File: src/rtl/sound_pkg.sv
`default_nettype none
// ============================================================================
// Module      : sound_pkg
// Description : Shared definitions for the sound blocks: counter width,
//               system clock rate and the tone_meter state encoding.
// Revision    : 1.0 - initial release
// ============================================================================
package sound_pkg;

  // Width of all period counters; matches the sound block's max_count.
  localparam int unsigned COUNT_W = 26;

  // System clock frequency in Hz.
  localparam int unsigned CLK_HZ = 50_000_000;

  typedef enum logic [1:0] {
    ST_IDLE    = 2'd0,
    ST_ARM     = 2'd1,
    ST_MEASURE = 2'd2
  } tone_meter_state_t;

endpackage
`default_nettype wire

File: src/rtl/tone_meter_sync_edge.sv
`default_nettype none
// ============================================================================
// Module      : sync_edge
// Description : Two-flop synchronizer followed by a one-flop edge detector.
//               Either polarity of synchronized transition produces a
//               single-cycle, registered pulse on edge_pulse.
// Ports       : clk        - system clock
//               rst_async  - asynchronous active-high reset
//               din        - asynchronous input
//               edge_pulse - one-cycle pulse per synchronized transition
// Revision    : 1.0 - initial release
// ============================================================================
module sync_edge (
  input  logic clk,
  input  logic rst_async,
  input  logic din,
  output logic edge_pulse
);

  logic sync1_q, sync1_d;
  logic sync2_q, sync2_d;
  logic prev_q,  prev_d;
  logic edge_q,  edge_d;

  always_comb begin
    sync1_d = din;
    sync2_d = sync1_q;
    prev_d  = sync2_q;
    // Any difference between consecutive synchronized samples is an edge.
    edge_d  = sync2_q ^ prev_q;
  end

  always_ff @(posedge clk or posedge rst_async) begin
    if (rst_async) begin
      sync1_q <= 1'b0;
      sync2_q <= 1'b0;
      prev_q  <= 1'b0;
      edge_q  <= 1'b0;
    end else begin
      sync1_q <= sync1_d;
      sync2_q <= sync2_d;
      prev_q  <= prev_d;
      edge_q  <= edge_d;
    end
  end

  assign edge_pulse = edge_q;

endmodule
`default_nettype wire

File: src/rtl/tone_meter.sv
`default_nettype none
// ============================================================================
// Module      : tone_meter
// Description : Measures the half-period of an external square wave in clk
//               cycles and hands the result to the CPU through a
//               valid/ack register with a sticky overrun flag. A silent
//               input is reported once as a result of 0.
// Ports       : clk, rst_async        - clock, async active-high reset
//               tone_in               - asynchronous square wave
//               enable                - measurement enable
//               result_count          - last published half-period (0 = none)
//               result_valid          - result_count holds an unread value
//               result_ack            - CPU read strobe
//               overrun               - an unread result was overwritten
// Revision    : 1.0 - initial release
// ============================================================================
module tone_meter
  import sound_pkg::*;
#(
  parameter logic [COUNT_W-1:0] TIMEOUT_CYCLES  = COUNT_W'(CLK_HZ),
  parameter logic [COUNT_W-1:0] MIN_HALF_PERIOD = COUNT_W'(4)
) (
  input  logic               clk,
  input  logic               rst_async,
  input  logic               tone_in,
  input  logic               enable,
  output logic [COUNT_W-1:0] result_count,
  output logic               result_valid,
  input  logic               result_ack,
  output logic               overrun
);

  logic edge_pulse;

  sync_edge u_sync_edge (
    .clk        (clk),
    .rst_async  (rst_async),
    .din        (tone_in),
    .edge_pulse (edge_pulse)
  );

  tone_meter_state_t  state_q, state_d;
  logic [COUNT_W-1:0] count_q, count_d;
  logic [COUNT_W-1:0] result_count_q, result_count_d;
  logic               result_valid_q, result_valid_d;
  logic               overrun_q, overrun_d;

  logic               publish;
  logic [COUNT_W-1:0] publish_val;
  logic [COUNT_W-1:0] measured;
  logic               ack_accepted;

  always_comb begin
    state_d     = state_q;
    count_d     = count_q;
    publish     = 1'b0;
    publish_val = '0;
    // The counter is cleared on the cycle of the accepted edge, so the
    // elapsed edge-to-edge distance is one more than its current value.
    measured    = count_q + COUNT_W'(1);

    if (!enable) begin
      state_d = ST_IDLE;
      count_d = '0;
    end else begin
      case (state_q)
        ST_IDLE: begin
          state_d = ST_ARM;
          count_d = '0;
        end
        ST_ARM: begin
          count_d = '0;
          if (edge_pulse) begin
            state_d = ST_MEASURE;
          end
        end
        ST_MEASURE: begin
          if (edge_pulse && (measured >= MIN_HALF_PERIOD)) begin
            publish     = 1'b1;
            publish_val = measured;
            count_d     = '0;
          end else if (measured >= TIMEOUT_CYCLES) begin
            // Silence: report 0 once, then wait for a fresh first edge.
            publish     = 1'b1;
            publish_val = '0;
            state_d     = ST_ARM;
            count_d     = '0;
          end else if (count_q >= TIMEOUT_CYCLES) begin
            count_d = TIMEOUT_CYCLES;
          end else begin
            // Glitch edges land here too: they are ignored and counting goes on.
            count_d = measured;
          end
        end
        default: begin
          state_d = ST_IDLE;
          count_d = '0;
        end
      endcase
    end
  end

  always_comb begin
    ack_accepted   = result_ack & result_valid_q;
    result_count_d = publish ? publish_val : result_count_q;
    result_valid_d = publish | (result_valid_q & ~result_ack);
    overrun_d      = overrun_q;
    if (publish && result_valid_q && !result_ack) begin
      overrun_d = 1'b1;
    end else if (ack_accepted && !publish) begin
      overrun_d = 1'b0;
    end
  end

  always_ff @(posedge clk or posedge rst_async) begin
    if (rst_async) begin
      state_q        <= ST_IDLE;
      count_q        <= '0;
      result_count_q <= '0;
      result_valid_q <= 1'b0;
      overrun_q      <= 1'b0;
    end else begin
      state_q        <= state_d;
      count_q        <= count_d;
      result_count_q <= result_count_d;
      result_valid_q <= result_valid_d;
      overrun_q      <= overrun_d;
    end
  end

  assign result_count = result_count_q;
  assign result_valid = result_valid_q;
  assign overrun      = overrun_q;

endmodule
`default_nettype wire

File: config.mk
export PLATFORM = ihp-sg13g2
export DESIGN_NAME = tone_meter
export DESIGN_NICKNAME = d
export VERILOG_FILES = /design/src/rtl/sound_pkg.sv /design/src/rtl/tone_meter_sync_edge.sv /design/src/rtl/tone_meter.sv
export SDC_FILE = /design/constraint.sdc
export NUM_CORES = 1
export LEC_CHECK = 0
export BUFFER_PORTS_ARGS = -buffer_cell sg13g2_buf_2
export CELL_PAD_IN_SITES_DETAIL_PLACEMENT = 1
export CELL_PAD_IN_SITES_GLOBAL_PLACEMENT = 2
export CORE_ASPECT_RATIO = 0.9
export CORE_MARGIN = 30
export CORE_UTILIZATION = 40
export DETAILED_ROUTE_END_ITERATION = 12
export PLACE_DENSITY_LB_ADDON = 0.1
export SKIP_LAST_GASP = 1
export SLEW_MARGIN = 20
export SYNTH_ARGS = -nofsm -noshare
export SYNTH_HDL_FRONTEND = slang
export SYNTH_HIERARCHICAL = 1
export SYNTH_SLANG_ARGS = --single-unit
File: constraint.sdc
create_clock -name clk -period 2.15 [get_ports clk]
set_input_delay 0.215 -clock clk [delete_from_list [all_inputs] [get_ports clk]]
set_output_delay 0.215 -clock clk [all_outputs]
set_load 0.02 [all_outputs]
# Yosys cells after proc, flatten, opt, wreduce, memory -nomap -nowiden
# Index checks and enable logic that the tools add are counted.
classes:
  reduce_logical: 9
  addsub: 1
  muxes: 19
  order_cmp: 3
  n_eq_ne: 5
  bitwise_logic: 5
op_table:
  columns: ["op", "n"]
  rows:
  - ["$mux W26", 8]
  - ["$ge A26 B26 Y1 const B", 2]
  - ["$add A26 B1 Y26 const B", 1]
  - ["$ge A26 B3 Y1 const B", 1]
  - ["$mux W2", 4]
  - ["$mux W1", 6]
  - ["$ne A3 B3 Y1 const B", 2]
  - ["$pmux W2 S3", 1]
  - ["$logic_and A1 B1 Y1", 4]
  - ["$ne A3 B2 Y1 const B", 1]
  - ["$reduce_and A3 Y1", 1]
  - ["$and A1 B1 Y1", 2]
  - ["$eq A2 B1 Y1 const B", 1]
  - ["$eq A2 B2 Y1 const B", 1]
  - ["$logic_not A1 Y1", 2]
  - ["$logic_not A2 Y1", 1]
  - ["$reduce_bool A2 Y1", 1]
  - ["$not A1 Y1", 1]
  - ["$or A1 B1 Y1", 1]
  - ["$xor A1 B1 Y1", 1]
totals:
  register_bits: 60
  wordCells: 51

# Depth between registers and ports, before layout
# Gate-level depths: netlist of run 1.
depth:
  depth_word: 10
  mapped_depth: 11

# By module
# The synthesis of run 1 kept the hierarchy.
modules_own_cells:
  columns: ["module", "seq_area_each_um2", "n_inst", "area_each_um2", "cells_each"]
  rows:
  - ["tone_meter", 2743.4, 1, 5016.8, 278]
  - ["sync_edge", 196.0, 1, 215.9, 6]

# Least setup slack after synthesis of run 1
# No wires, ideal clock.
synth_timing:
  path_kind: "register to register"
  startpoint: "reg count_q[0]"
  endpoint: "reg result_count_q[9] (netlist: result_count[9])"
  stages_incl_launch_ff: 11
  setup_time_ns: 0.129
  period_less_slack_ns: 1.860
  setup_slack_ns: 0.290
  t_arrival_ns: 1.731
  required_ns: 2.021
  path_cell_list: "dfrbpq_1 -> nand4_1 -> nor4_2 -> nand4_1 -> xnor2_1 -> nand4_1 -> a22oi_1 -> buf_4 -> buf_8 -> o21ai_1 -> o21ai_1"
synth_via:
  elab_chain_len: 6
  elab_cells_between_ends: 11
synth_rtl:
  columns: ["item", "line", "source"]
  rows:
  - ["from (decl)", "tone_meter.sv:43", "logic [COUNT_W-1:0] count_q, count_d;"]
  - ["from (signal assigned)", "tone_meter.sv:124", "count_q <= count_d;"]
  - ["$add A26 B1 Y26 *", "tone_meter.sv:60", "measured = count_q + COUNT_W'(1);"]
  - ["$ge A26 B26 Y1 or $ge A26 B3 Y1 (tied branches)", "tone_meter.sv:82, tone_meter.sv:78", null]
  - ["$mux W1 or $logic_and A1 B1 Y1 (tied branches)", "tone_meter.sv:82, tone_meter.sv:78", null]
  - ["$mux W1 or $mux W26 (tied branches)", "tone_meter.sv:78", "if (edge_pulse && (measured >= MIN_HALF_PERIOD)) begin"]
  - ["$mux W1 or $mux W26 (tied branches)", "tone_meter.sv:66", "case (state_q)"]
  - ["$mux W1 or $mux W26 (tied branches)", "tone_meter.sv:62", "if (!enable) begin"]
  - ["to (signal assigned)", "tone_meter.sv:125", "result_count_q <= result_count_d;"]
  - ["to (decl)", "tone_meter.sv:44", "logic [COUNT_W-1:0] result_count_q, result_count_d;"]
# Every way passes the cells marked *; elsewhere a longest branch is shown, timed or not.
# A chain may end at the register's enable or synchronous reset.

# Worst setup path after layout of run 1
layout_timing:
  startpoint: "reg count_q[6]"
  endpoint: "reg result_count_q[10] (netlist: result_count[10])"
# Same word-level chain as after synthesis.

==> flow_summary.yaml, run 1 <==
status:
  status: "finished with violations"
  violations: "fanout limit"
pwr:
  power_density_mw_per_mm2: 397
  p_sw_frac: 0.146
  p_clk_frac: 0.362
  power.switching_mw: 0.357
  ir_drop_uv: 13800
  comb_power_share: 0.018
  pwr-share-seq: 0.620
  p_leak_nw: 413
  p_int_mw: 2.09
critical_path:
  cp-end-kind: "register"
  crit_fanout: 8
  arrival_ns: 2.16
  reg2reg_to: "result_count[10]"
  timing.rr.start: "count_q[6]"
  reg2reg_slack_ns: 0.19
  cp_data_required_time_ns: 2.35
  worstRegToRegCells: 12
  startpoint_type: "register"
  worstSetupPathType: "reg2reg"
sta:
  drv_fanout: 1
  period_share: 0.912
  max_slew.worst_pin.slew_ns: 0.250
  rsz0062_at_grt: "false"
  finalHoldViolCount: 0
  slew_violations: 0
  fmax_mhz: 510
  setup_tns_ns: 0
  slew_headroom: 0.900
  fin_skew_ns: 0.00508
  min_period_ns: 1.96
  setup_viol_count_final: 0
routing:
  top_layer: "Metal4"
  wl_per_cell_um: 29.2
  metal2_length_mm: 5.49
  vias_per_cell: 6.18
  dr_wl_metal3_mm: 5.14
  vias: 2254
  routed_wl_mm: 10.7
  route.detailed.drc: 0
  dr.pass1.iters: 4
  drtIter0Drc: 112
  dr_wl_metal4_um: 41
  ant_nets: 0
finish:
  fin_cells: 365
  drive_gt1_frac: 0.203
  antenna_cells: 0
  nets: 368
  area_growth_pct: 17.8
place:
  port_buffers: 32
  gp_congestion: 0.481
  dp_cells: 340
  dp_hpwl_mm: 8.07
logic_synthesis:
  synth_area_per_cell_um2: 18.4
  synth_warnings: 4
  synth_seq_cells: 60
  syn_nets: 289
  synthDistinctLibCells: 31
  yosysSeqAreaShare: 0.562
  synthFlopType: "dfrbpq_1"
  synthCells: 284
  synth_area_mm2: 0.00523
floorplanning:
  tap-cell-count: 0
  rows: 28
  io_pins: 33
  die-height_um: 169
  initial_core_util: 0.412
  die_area_mm2: 0.0304
  chipWidth_um: 181
  core_area_mm2: 0.0127
cts:
  clockRootBuffer: "buf_4"
  cts-buffers-inserted: 17
  clock_latency_ns: 0.33
  cts_htree_levels: 4
  cts_tree: "done"
  clock_path_buffers: 2
  path_clk_slew_ns: 0.03
  cts_num_sinks: 60
worst_hold_path:
  min_from: "enable"
  worstHoldPathCells: 3
  worstHoldEndpoint: "state_q[1]"
  worstHoldPathType: "in2reg"
run:
  maxCapViolations: 0
grt:
  grt_pass1_vias: 2478
  grt_max_degree: 17
  grt_util_all_layers: 0.0489
  grt_pass1_wl_mm: 16.7
  antenna_found_initial: 0
  overflow: 0
sequential cells by signal, indices dropped and copies added, names as in the netlist:
name                    cells
count_q                    26
overrun                     1
result_count               26
result_valid                1
state_q                     2
u_sync_edge/edge_pulse      1
u_sync_edge/prev_d          1
u_sync_edge/prev_q          1
u_sync_edge/sync1_q         1
layout make-up:
class | count | area [um^2]
inverters | 9 | 49.0
repair buffers | 75 | 679
multi-input cells | 200 | 2080
clock inverters | 4 | 21.8
clock buffers | 17 | 392
fillers | 837 | 6540
flip-flops and latches | 60 | 2940
metrics by stage:
stage	power, mW	hold slack, ns	utilization	setup WS (ns)	area (um^2)
2_1_floorplan	1.56	0.184	-	0.290	5230
5_1_grt	2.52	0.0579	0.485	0.00903	6160
3_5_place_dp	1.58	0.191	0.449	0.0383	5700
6_report	2.45	0.0596	0.485	0.189	6160
4_1_cts	2.47	0.0501	0.482	0.0103	6130
3_3_place_gp	1.57	0.192	0.449	0.0805	5700
worst max-delay path: stages, from the launching register on:
cell and delay [ns]:
dfrbpq_1 0.25, nand4_1 0.13, buf_2 0.12, nor4_2 0.21, nand4_1 0.23, xnor2_1 0.15
nand4_1 0.13, buf_2 0.11, a22oi_1 0.16, buf_8 0.14, buf_8 0.08, o21ai_1 0.07
o21ai_1 0.05
cell usage in the layout (no fill, tap or decap), types with 11 or more instances in the layout:
cell type / count
dfrbpq_1: 60
o21ai_1: 57
buf_2: 39
buf_1: 30
buf_8: 18
a21oi_1: 17
nand2_1: 15
xor2_1: 14
inv_1: 13
xnor2_1: 13
nand3_1: 11
power by group through the flow:
stage | sequential, mW | clock [mW] | combinational (mW)
floorplan | 1.53 | 0 | 0.0242
global placement | 1.53 | 0 | 0.0414
detailed placement | 1.53 | 0 | 0.0420
CTS | 1.52 | 0.908 | 0.0439
global route | 1.52 | 0.953 | 0.0481
finish | 1.52 | 0.887 | 0.0430
kinds of logic (layout without fill, tap and decap cells):
| group | count (synthesis) | after routing | share of synthesized area |
|---|---|---|---|
| multiplexers | 1 | 1 | 0.00347 |
| XOR/XNOR | 27 | 27 | 0.0749 |
| AND/OR/NAND/NOR | 90 | 90 | 0.171 |
| AO/OA/AOI/OAI | 82 | 82 | 0.148 |
| buffers and inverters | 24 | 105 | 0.0406 |
| flip-flops | 60 | 60 | 0.562 |
cells in the mapped netlist (5+ instances only):
library cell  instances  area, um^2
a21o_1                5        63.5
buf_1                 7        50.8
dfrbpq_1             60        2940
o21ai_1              57         517
nand3_1              11        99.8
nand2_1              15         109
nor2_1               10        72.6
and4_1                5        72.6
xor2_1               14         203
xnor2_1              13         189
nor2_2               10         109
and2_1                5        45.4
inv_1                 9        49.0
a21oi_1              17         154
nand4_1              10         109
worst max path at each step:
stage | startpoint | end | slack (ns) | cells after the start
2_1_floorplan | count_q[0] | result_count[9] | 0.29 | 10
3_3_place_gp | count_q[2] | result_count[20] | 0.08 | 9
3_5_place_dp | count_q[2] | result_count[21] | 0.04 | 9
4_1_cts | count_q[2] | result_count[2] | 0.01 | 9
5_1_grt | count_q[8] | result_count[10] | 0.009 | 12
6_report | count_q[6] | result_count[10] | 0.19 | 12
layer usage:
metal   vias to the layer above  track usage
Metal5                        -            0
Metal4                        0            0
Metal3                       11       0.0834
Metal2                     1034        0.116
Metal1                     1209            -
timing repair:
action	4_1_cts	5_1_grt
resized for setup	0	1
setup endpoints to repair	0	47
hold endpoints to repair	1	0
hold buffers	1	0
setup buffers	0	3
Power figures use the tool's default switching activity.
==> run 2, diff against run 1 <==
HOLD_SLACK_MARGIN = 0.1   (was unset)
PLACE_DENSITY = 0.9   (was unset)
PLACE_DENSITY_LB_ADDON = unset   (was 0.1)
==> run 2 against run 1 <==
The flow still finishes with violations (fanout limit). Wire length decreased by 0.22%. Clock power about the same. Final area increased by 0.62%. Critical path depth unchanged. Clock-buffer cell count unchanged. Global-route usage decreased by 0.070 points. Sequential cell count unchanged. Via count increased by 1.3%. Core utilization increased by 0.30 points. Clock skew decreased by 0.00079 ns. Critical endpoint is now result_count[24]. Largest power group unchanged.
==> flow_summary.yaml, run 2 (synthesized netlist as in run 1, its figures left out) <==
cts:
  clock_latency_ns: 0.33
  path_clk_slew_ns: 0.03
  cts_tree: "done"
  cts_htree_levels: 4
  cts_resized: 0
  clock_path_buffers: 2
  clockRootBuffer: "buf_4"
  cts-buffers-inserted: 17
  cts_num_sinks: 60
grt:
  grt_max_degree: 17
  overflow: 0
  grt_util_all_layers: 0.0482
  grt_pass1_wl_mm: 16.6
  antenna_found_initial: 0
  grt_pass1_vias: 2471
routing:
  vias_per_cell: 6.17
  wl_per_cell_um: 28.8
  ant_nets: 0
  route.detailed.drc: 0
  drtIter0Drc: 85
  metal2_length_mm: 5.67
  dr_wl_metal4_um: 157
  top_layer: "Metal4"
  dr.pass1.iters: 4
  vias: 2284
  routed_wl_mm: 10.6
  dr_wl_metal3_mm: 4.82
floorplanning:
  tap-cell-count: 0
  core_area_mm2: 0.0127
  chipWidth_um: 181
  die_area_mm2: 0.0304
  io_pins: 33
  rows: 28
  initial_core_util: 0.412
  die-height_um: 169
critical_path:
  cp-end-kind: "register"
  arrival_ns: 2.25
  worstSetupPathType: "reg2reg"
  crit_fanout: 7
  reg2reg_slack_ns: 0.12
  startpoint_type: "register"
  cp_data_required_time_ns: 2.37
pwr:
  ir_drop_uv: 4800
  p_leak_nw: 403
  total_power_mw: 2.45
  power_density_mw_per_mm2: 395
place:
  port_buffers: 32
  gp_congestion: 0.488
  dp_hpwl_mm: 8.20
  dp_cells: 340
finish:
  antenna_cells: 0
  final_common_cell: "dfrbpq_1"
  area_growth_pct: 18.5
  drive_gt1_frac: 0.189
  final_cell_mix: "60 x dfrbpq_1, 57 x o21ai_1, 37 x buf_1, 35 x buf_2"
  fin_cells: 370
  nets: 373
  fillers: 866
sta:
  fin_skew_ns: 0.00430
  max_slew.worst_pin.slew_ns: 0.299
  min_period_ns: 2.03
  setup_viol_count_final: 0
  slew_violations: 0
  period_share: 0.943
  finalHoldViolCount: 0
  fmax_mhz: 493
  holdWs_ns: 0.160
  drv_fanout: 1
  slew_headroom: 0.881
  setup_tns_ns: 0
run:
  maxCapViolations: 0
worst_hold_path:
  worstHoldPathType: "in2async"
status:
  status: "finished with violations"
  violations: "fanout limit"
[run 2: cell type report]
class / count / area (um^2) / area share
multi-input cells: 200 / 2080 / 0.336
inverters: 9 / 49.0 / 0.00790
repair buffers: 80 / 717 / 0.116
flip-flops and latches: 60 / 2940 / 0.474
clock inverters: 4 / 21.8 / 0.00351
clock buffers: 17 / 392 / 0.0632
[run 2: per-layer routing]
metal,GRT usage,vias up
Metal4,0,0
Metal3,0.0799,23
Metal1,-,1215
Metal5,0,-
Metal2,0.117,1046
[run 2: worst paths after layout]
kind,from,to,depth (start not counted)
min in group clk,u_sync_edge/sync1_q,u_sync_edge/prev_d,0
worst min-delay path,rst_async,u_sync_edge/prev_q,2
worst max-delay path,count_q[0],result_count[24],12
worst min register to register,u_sync_edge/sync1_q,u_sync_edge/prev_d,0
max in group asynchronous,rst_async,result_count[6],5
worst max register to register,count_q[0],result_count[24],12
[run 2: metrics by stage]
step	instance area, um^2	setup slack [ns]	util
6_report	6200	0.123	0.488
4_1_cts	6150	0.0565	0.485
3_5_place_dp	5690	0.0682	0.448
2_1_floorplan	5230	0.290	-
5_1_grt	6200	-0.00135	0.488
3_3_place_gp	5690	0.118	0.448
[run 2: power by group]
group	switching, mW	internal (mW)	total, mW
clock	0.318	0.565	0.884
sequential	0.00580	1.51	1.52
combinational	0.0296	0.0137	0.0433
[run 2: critical path, stage by stage (launching register included)]
cell and delay, ns:
dfrbpq_1 0.26, nand4_1 0.20, buf_1 0.12, nor4_2 0.21, nand4_1 0.20, xnor2_1 0.14
nand4_1 0.17, a22oi_1 0.12, buf_2 0.12, buf_1 0.07, buf_1 0.10, nand2b_1 0.10
a21o_1 0.11
[run 2: what timing repair did]
item | 4_1_cts | 5_1_grt
setup endpoints to repair | 0 | 22
hold buffers | 3 | 0
endpoints found under the hold margin | 4 | 0
setup buffers | 0 | 6
==> run 3, diff against run 2 <==
--- a/config.mk
+++ b/config.mk
@@ -11,8 +11,9 @@
 export CORE_ASPECT_RATIO = 0.9
 export CORE_MARGIN = 30
-export CORE_UTILIZATION = 40
+export CORE_UTILIZATION = 41
+export CTS_BUF_LIST = sg13g2_buf_2
 export DETAILED_ROUTE_END_ITERATION = 12
 export HOLD_SLACK_MARGIN = 0.1
-export PLACE_DENSITY = 0.9
+export PLACE_DENSITY = 0.92
 export SKIP_LAST_GASP = 1
 export SLEW_MARGIN = 20
==> constraint.sdc (replaced) <==
create_clock -name clk -period 2.15 [get_ports clk]
set_input_delay 0.43 -clock clk [delete_from_list [all_inputs] [get_ports clk]]
set_output_delay 0.43 -clock clk [all_outputs]
set_load 0.02 [all_outputs]
==> run 3 against run 2 <==
Die area is 1.6% lower. Via count is 4.4% higher. Largest power group unchanged. Sequential share of layout area is 2.2 points higher. Clock skew is 0.011 ns higher. Core utilization is 1.6 points lower. Clock-buffer cell count stayed put. Largest cell class unchanged. Final area is 4.4% lower. The flow still finishes with violations (fanout limit). Worst hold slack better by 0.028 ns. First-iteration DRC count is 2.4% higher. Total power is 19% lower.
==> flow_summary.yaml, run 3 (synthesized netlist as in run 1, its figures left out) <==
sta:
  min_period_ns: 2.01
  fin_skew_ns: 0.0153
  max_slew.worst_pin.slew_ns: 0.246
  slew_violations: 0
  slew_headroom: 0.902
  fmax_mhz: 499
  drv_fanout: 1
  finalHoldViolCount: 0
  rsz0062_at_grt: "true"
  setup_viol_count_final: 0
  period_share: 0.933
grt:
  grt_max_degree: 17
  grt_pass1_vias: 2569
  grt_pass1_wl_mm: 17.0
  use_metal3: 0.0854
  grt_util_all_layers: 0.0502
  busiest_layer: "Metal2"
  antenna_found_initial: 0
  metal4_usage: 0
  grt.metal2_usage: 0.118
  overflow: 0
critical_path:
  reg2reg_to: "result_count[22]"
  worstSetupPathType: "reg2reg"
  reg2reg_slack_ns: 0.14
  arrival_ns: 2.21
  timing.rr.start: "count_q[0]"
  cp_data_required_time_ns: 2.35
  worstSetupEndpoint: "result_count[22]"
  startpoint_type: "register"
  worstRegToRegCells: 11
  startpoint: "count_q[0]"
  cp-end-kind: "register"
  crit_fanout: 8
cts:
  clock_latency_ns: 0.33
  postCtsHoldBufs: 0
  path_clk_slew_ns: 0.06
  clockRootBuffer: "buf_2"
  cts-buffers-inserted: 17
  cts_htree_levels: 4
  clock_path_buffers: 2
  cts_num_sinks: 60
  cts_tree: "done"
place:
  placedInstanceArea_mm2: 0.00567
  dp_hpwl_mm: 8.12
  gp_congestion: 0.486
  port_buffers: 32
finish:
  drive_gt1_frac: 0.191
  final_common_cell: "dfrbpq_1"
  area_growth_pct: 13.3
  antenna_cells: 0
  fin_area_mm2: 0.00593
  fillers: 868
  utilization: 0.473
  nets: 374
  final_cell_mix: "60 x dfrbpq_1, 57 x o21ai_1, 54 x buf_2, 40 x buf_1, 17 x a21oi_1"
routing:
  ant_nets: 0
  drtIter0Drc: 87
  vias: 2384
  dr.pass1.iters: 4
  dr_wl_metal3_mm: 5.05
  routed_wl_mm: 10.7
  metal2_length_mm: 5.58
  dr_wl_metal4_um: 101
  vias_per_cell: 6.43
  wl_per_cell_um: 28.9
  route.detailed.drc: 0
pwr:
  power.switching_mw: 0.294
  power_density_mw_per_mm2: 332
  p_int_mw: 1.68
  pwr-share-seq: 0.766
  p_leak_nw: 404
  p_sw_frac: 0.149
  ir_drop_uv: 3180
  comb_power_share: 0.022
  p_clk_frac: 0.212
floorplanning:
  initial_core_util: 0.417
  die-height_um: 167
  rows: 28
  tap-cell-count: 0
  io_pins: 33
  chipWidth_um: 179
  core_area_mm2: 0.0125
  die_area_mm2: 0.0299
status:
  status: "finished with violations"
  violations: "fanout limit"
worst_hold_path:
  worstHoldPathType: "in2reg"
run:
  maxCapViolations: 0
run 3: cell types whose count changed in the layout (fill, tap and decap cells not counted), sizes merged:
cell,delta
dlygate4sd3,-3
buf,+4
run 3: stage by stage:
stage | setup WS, ns | cells | TNS [ns] | hold WS (ns) | power (mW)
floorplan | 0.290 | 284 | 0 | 0.184 | 1.56
global placement | 0.119 | 340 | 0 | 0.188 | 1.57
detailed placement | -0.0777 | 340 | -1.50 | 0.189 | 1.58
CTS | 0.00259 | 364 | 0 | 0.176 | 1.98
global route | -0.00920 | 371 | -0.00920 | 0.132 | 2.03
finish | 0.145 | 371 | 0 | 0.188 | 1.97
run 3: power groups by stage:
stage | Sequential, mW | Combinational (mW) | Clock [mW]
after floorplan | 1.53 | 0.0242 | 0
after global placement | 1.53 | 0.0398 | 0
after detailed placement | 1.53 | 0.0416 | 0
after CTS | 1.51 | 0.0419 | 0.425
after global routing | 1.51 | 0.0473 | 0.473
final | 1.51 | 0.0425 | 0.418
run 3: layout make-up:
class | instances | area (um^2) | area share
inverters | 9 | 49.0 | 0.00826
multi-input cells | 200 | 2080 | 0.351
repair buffers | 81 | 684 | 0.115
clock inverters | 4 | 21.8 | 0.00367
clock buffers | 17 | 154 | 0.0260
flip-flops and latches | 60 | 2940 | 0.496
run 3: how the worst min path moves through the flow:
stage,start,endpoint,cells past startpoint
floorplan,u_sync_edge/sync1_q,u_sync_edge/prev_d,0
global placement,u_sync_edge/sync1_q,u_sync_edge/prev_d,0
detailed placement,u_sync_edge/sync1_q,u_sync_edge/prev_d,0
CTS,tone_in,u_sync_edge/sync1_q,1
global route,tone_in,u_sync_edge/sync1_q,1
finish,tone_in,u_sync_edge/sync1_q,1
run 3: worst max-delay path, cell delays in order, from the launching register on:
cell and delay (ns):
dfrbpq_1 0.27, nand4_1 0.18, buf_1 0.13, nor4_2 0.22, and3_1 0.21, mux2_1 0.18, a21o_1 0.14, a22oi_1 0.11
buf_4 0.16, buf_2 0.14, o21ai_1 0.09, o21ai_1 0.05
run 3: what timing repair did:
action	CTS	global route
setup buffers	3	7
gates resized for setup	0	2
setup endpoints to repair	27	30
pin swaps	2	7
run 3: routing by layer:
layer,up-vias,part of all wire
Metal1,1219,-
Metal2,1140,0.52
Metal3,25,0.47
Metal4,0,0.0094
Metal5,-,0
